**config.mk**
```make
export PLATFORM = ihp-sg13g2
export DESIGN_NAME = des_round_ctrl
export DESIGN_NICKNAME = d
export VERILOG_FILES = /design/src/rtl/des_pkg.sv /design/src/rtl/des_shift_sched.sv /design/src/rtl/des_round_ctrl.sv
export SDC_FILE = /design/constraint.sdc
export NUM_CORES = 1
export LEC_CHECK = 0
export BUFFER_PORTS_ARGS = -buffer_cell sg13g2_buf_4
export CAP_MARGIN = 15
export CORE_MARGIN = 25
export CORE_UTILIZATION = 25
export CTS_CLUSTER_SIZE = 6
export DETAILED_ROUTE_END_ITERATION = 7
export GPL_TIMING_DRIVEN = 0
export PLACE_DENSITY_LB_ADDON = 0.05
export SLEW_MARGIN = 30
export SYNTH_ARGS = -nofsm -noshare
export SYNTH_HDL_FRONTEND = slang
export SYNTH_HIERARCHICAL = 1
export SYNTH_SLANG_ARGS = --single-unit
```
**constraint.sdc**
```tcl
create_clock -name clk -period 1.8 [get_ports clk]
set_input_delay 0.09 -clock clk [delete_from_list [all_inputs] [get_ports clk]]
set_output_delay 0.09 -clock clk [all_outputs]
set_load 0.05 [all_outputs]
```
**src/rtl/des_pkg.sv**
```systemverilog
// Shared types and constants for the iterative DES round controller and
// the key-schedule shift lookup.
package des_pkg;

  localparam int NUM_ROUNDS  = 16;
  localparam int ROUND_IDX_W = 4;

  typedef enum logic [1:0] {
    IDLE  = 2'd0,
    ROUND = 2'd1,
    FINAL = 2'd2,
    DONE  = 2'd3
  } state_e;

  typedef logic [1:0] shift_t;

  // C/D rotate amount per round. Decrypt rotates right and starts from the
  // K16 alignment, so its first round needs no shift.
  localparam shift_t ENC_SHIFT [NUM_ROUNDS] = '{
    2'd1, 2'd1, 2'd2, 2'd2, 2'd2, 2'd2, 2'd2, 2'd2,
    2'd1, 2'd2, 2'd2, 2'd2, 2'd2, 2'd2, 2'd2, 2'd1
  };

  localparam shift_t DEC_SHIFT [NUM_ROUNDS] = '{
    2'd0, 2'd1, 2'd2, 2'd2, 2'd2, 2'd2, 2'd2, 2'd2,
    2'd1, 2'd2, 2'd2, 2'd2, 2'd2, 2'd2, 2'd2, 2'd1
  };

  function automatic shift_t shift_lookup(input logic [ROUND_IDX_W-1:0] idx,
                                          input logic                   decrypt);
    return decrypt ? DEC_SHIFT[idx] : ENC_SHIFT[idx];
  endfunction

endpackage

```
**src/rtl/des_shift_sched.sv**
```systemverilog
// Combinational key-schedule lookup: rotate amount and direction for a
// given round index and operating mode.
module des_shift_sched
  import des_pkg::*;
(
  input  logic [ROUND_IDX_W-1:0] round_idx_i,
  input  logic                   mode_i,
  output logic [1:0]             shift_amt_o,
  output logic                   shift_dir_o
);

  always_comb begin
    shift_amt_o = shift_lookup(round_idx_i, mode_i);
    shift_dir_o = mode_i;
  end

endmodule

```
**src/rtl/des_round_ctrl.sv**
```systemverilog
// Sequencer for a shared DES round datapath: one 16-round encrypt/decrypt
// per accepted block, each round lasting SBOX_LAT+1 cycles.
//
// state | meaning
// ------+---------------------------------------------------------------
// IDLE  | ready for a block; load_en follows in_valid in the accept cycle
// ROUND | stepping rounds; round_en on the last phase of each round
// FINAL | one-cycle final_en, datapath captures FP(R16||L16)
// DONE  | result held with out_valid until out_ready
module des_round_ctrl
  import des_pkg::*;
#(
  parameter int SBOX_LAT = 0
) (
  input  logic                   clk,
  input  logic                   rst,
  input  logic                   in_valid,
  output logic                   in_ready,
  input  logic                   in_decrypt,
  output logic                   load_en,
  output logic                   round_en,
  output logic [ROUND_IDX_W-1:0] round_idx,
  output logic [1:0]             shift_amt,
  output logic                   shift_dir,
  output logic                   final_en,
  output logic                   out_valid,
  input  logic                   out_ready,
  output logic                   busy
);

  localparam logic [1:0]             PHASE_LAST = SBOX_LAT[1:0];
  localparam logic [ROUND_IDX_W-1:0] LAST_ROUND = ROUND_IDX_W'(NUM_ROUNDS - 1);

  state_e                   state_q, state_d;
  logic [ROUND_IDX_W-1:0]   round_idx_q, round_idx_d;
  logic [1:0]               phase_q, phase_d;
  logic                     mode_q, mode_d;

  logic                     load_c, round_c, final_c;
  logic [1:0]               sched_amt;
  logic                     sched_dir;

  always_ff @(posedge clk) begin
    if (rst) begin
      state_q     <= IDLE;
      round_idx_q <= '0;
      phase_q     <= '0;
      mode_q      <= 1'b0;
    end else begin
      state_q     <= state_d;
      round_idx_q <= round_idx_d;
      phase_q     <= phase_d;
      mode_q      <= mode_d;
    end
  end

  always_comb begin
    state_d     = state_q;
    round_idx_d = round_idx_q;
    phase_d     = phase_q;
    mode_d      = mode_q;
    in_ready    = 1'b0;
    load_c      = 1'b0;
    round_c     = 1'b0;
    final_c     = 1'b0;
    out_valid   = 1'b0;

    case (state_q)
      IDLE: begin
        in_ready = 1'b1;
        load_c   = in_valid;
        if (in_valid) begin
          mode_d      = in_decrypt;
          round_idx_d = '0;
          phase_d     = '0;
          state_d     = ROUND;
        end
      end

      ROUND: begin
        if (phase_q == PHASE_LAST) begin
          round_c = 1'b1;
          phase_d = '0;
          if (round_idx_q == LAST_ROUND) begin
            state_d = FINAL;
          end else begin
            round_idx_d = round_idx_q + 1'b1;
          end
        end else begin
          phase_d = phase_q + 1'b1;
        end
      end

      FINAL: begin
        final_c = 1'b1;
        state_d = DONE;
      end

      DONE: begin
        out_valid = 1'b1;
        if (out_ready) begin
          state_d = IDLE;
        end
      end

      default: begin
        state_d = IDLE;
      end
    endcase
  end

  // A cycle with rst high is being aborted, so keep the datapath untouched.
  assign load_en  = load_c  & ~rst;
  assign round_en = round_c & ~rst;
  assign final_en = final_c & ~rst;

  des_shift_sched u_shift_sched (
    .round_idx_i (round_idx_q),
    .mode_i      (mode_q),
    .shift_amt_o (sched_amt),
    .shift_dir_o (sched_dir)
  );

  assign round_idx = round_idx_q;
  assign shift_amt = (state_q == ROUND) ? sched_amt : 2'd0;
  assign shift_dir = sched_dir;
  assign busy      = (state_q != IDLE);

endmodule

```
==> flow_summary.toml <==
[grt]
grt-ovfl-total = 0
grt_pass1_vias = 540
grt_start_max_net_pins = 9
antenna_found_initial = 0
grt_first_pass_wirelength_mm = 3.528
grt_use_total_pct = 2.586

[clocking]
ctsLongestPathBuffers = 2
cts-root-buf = "buf_2"
h-tree-depth = 1
cts.clk_slew.worst_paths_ns = 0.06
cts_resized = 0
postCtsSetupRepairBufs = 0
cts_buffers = 3
cts_tree = "done"
cts_hold_buf = 0
cts_num_sinks = 9
clock_latency_ns = 0.16

[worst_setup_path]
cp_cell_sequence = "buf_1, nor2b_2, and2_2, nor2b_1, buf_4"
crit_type = "register to primary output"
required_ns = 1.71
crit_fanout = 8
cpPeakStageDelay_ns = 0.21
crit_path_top_delay_cell = "nor2b_2"
critPathCaptureType = "primary output"
r2r_cells = 5
crit_arrival_ns = 1.15
worstSetupStartpointType = "register"

[cells_and_area]
final_cell_mix = "17 x buf_4, 9 x dfrbpq_1, 9 x tiehi"
n_antenna_cell = 0
final_common_cell = "buf_4"
nets = 109
final_layout_size_suffix_gt1_share_pct = 31.07
area_growth_syn_to_layout_pct = 36.08
fin_util_pct = 36.51
nFillCells = 274

[timing]
period_needed_ns = 1.240
finClkSkew_ns = 0.004267
layout_setup_ws_ns = 0.5602
hold_slack_ns = 0.06244
final_hold_viol_count = 0
max-slew-margin-rel_pct = 92.50
tightest_slew_ns = 0.1880
setup_tns_ns = 0
fin_crit_sh_pct = 68.88
timing.fmax_mhz = 806.6
drv_fanout = 0
rsz0062_at_grt = "no"
drv_slew = 0
finalSetupViolCount = 0

[synthesis]
synth_seq_area_share_pct = 42.56
ys_ff_latch = 9
avgSynthCellArea_sq_um = 15.01
synthMuxAreaShare_pct = 0
syn_inst = 69
synth_comb_area_leader = "simple AND/OR/NAND/NOR gates"
netlist_area_sq_um = 1036
yosys.area_share.simple_pct = 32.58
yosys_warnings = 4
ys_types = 27
synth_compound_area_share_pct = 20.48
synth_xor_area_share_pct = 0

[detailed_routing]
wl_per_cell_um = 21.83
viasPerCell = 5.282
drt_pre_antenna_iters = 3
ant_nets = 0
initialDrtViolationCount = 32
vias = 544
drc = 0
routed_wl_mm = 2.249

[floorplan]
core.rowCount = 16
n_tap_cell = 0
io-pin-count = 18
die_w_um = 114.4
initial_core_util_pct = 26.83
core_region_area_sq_um = 3861
die_area_sq_um = 13080
fp.dieH_um = 114.4

[outcome]
status = "finished, final reports clean"

[place]
io_buffers = 17
hpwl_mm = 1.863
place_ws_ns = 0.7345
place_congestion = 0.4643

[power]
p_leak_nw = 156.8
power_density_nw_per_um2 = 309.6
ir_worst_vdd_v = 0.002691
fin_total_pwr_uw = 436.5

[flow_run]
max_cap_violations = 0

[worst_hold_path]
hold_path_class = "input pin to register"
holdPathStages = 2
[cells by family (layout without fill, tap and decap cells)]
kind of cell	after synthesis	after routing
compound gates	19	19
buf+inv	6	32
flops	9	9
other cells	1	9
simple gates	34	34
[through the flow]
| step | cell area [sq um] | instances |
|---|---|---|
| detailed placement | 1377 | 99 |
| global placement | 1341 | 94 |
| global route | 1410 | 103 |
| finish | 1410 | 103 |
| floorplan | 1094 | 77 |
| CTS | 1410 | 103 |
[path summary, 6_finish.rpt]
| check | to | startpoint | slack, ns |
|---|---|---|---|
| setup / recovery | round_en | state_q[0] | 0.56 |
| hold / removal | round_idx[2] | rst | 0.06 |
| setup reg to reg | round_idx[1] | state_q[0] | 0.77 |
| hold reg to reg | mode_q | mode_q | 0.32 |
[critical path, delay by kind of cell (launching register included)]
kind	cells	cell delay (ns)
buffers and inverters	2	0.29
AND/OR/NAND/NOR	3	0.49
flip-flops	1	0.20
[where the power goes]
part / switching, mW / total, mW / internal (mW)
clock: 0.0476 / 0.0826 / 0.0349
combinational: 0.0478 / 0.0778 / 0.0300
sequential: 0.00167 / 0.276 / 0.274
total: 0.0970 / 0.437 / 0.339
[flip-flops by register name, indices dropped and copies added, names as in the netlist]
signal,flops
round_idx,4
state_q,2
phase_q,2
mode_q,1
[cell type report]
type / instances / area [sq um] / share of cell area, %
multi-input cells: 53 / 549.8 / 39.00
clock inverters: 1 / 5.443 / 0.3861
inverters: 4 / 23.59 / 1.673
plain buffers: 2 / 14.52 / 1.030
flip-flops and latches: 9 / 440.9 / 31.27
clock buffers: 3 / 27.22 / 1.931
repair buffers: 22 / 283.0 / 20.08
tie cells: 9 / 65.32 / 4.633
[per-layer routing]
metal	part of all wire (%)	up-vias	wire (um)	track usage [%]
Metal1	-	312	-	-
Metal2	61	230	1366	7.275
Metal3	39	2	871	3.530
Metal4	0.49	0	11	0
Metal5	0	-	0	0
[cells in the mapped netlist]
cell      n  share of area [%]
dfrbpq_1  9                 43
a22oi_1   5                5.2
nor2_1    5                3.5
nor2b_1   5                4.4
o21ai_1   5                4.4
and2_1    4                3.5
nand3_1   4                3.5
a21oi_1   3                2.6
a21oi_2   3                4.2
inv_1     3                1.6
a221oi_1  2                2.8
and3_1    2                2.5
buf_1     2                1.4
nand2_1   2                1.4
nand4_1   2                2.1
nor3_2    2                3.2
a21o_1    1                1.2
and2_2    1                1.1
inv_2     1               0.70
nand2_2   1                1.1
nand2b_1  1               0.88
nand2b_2  1                1.4
nor2_2    1                1.1
nor2b_2   1                1.2
nor3_1    1               0.88
or2_2     1                1.1
tiehi     1               0.70
No activity file was read; power rests on OpenSTA's default activity.
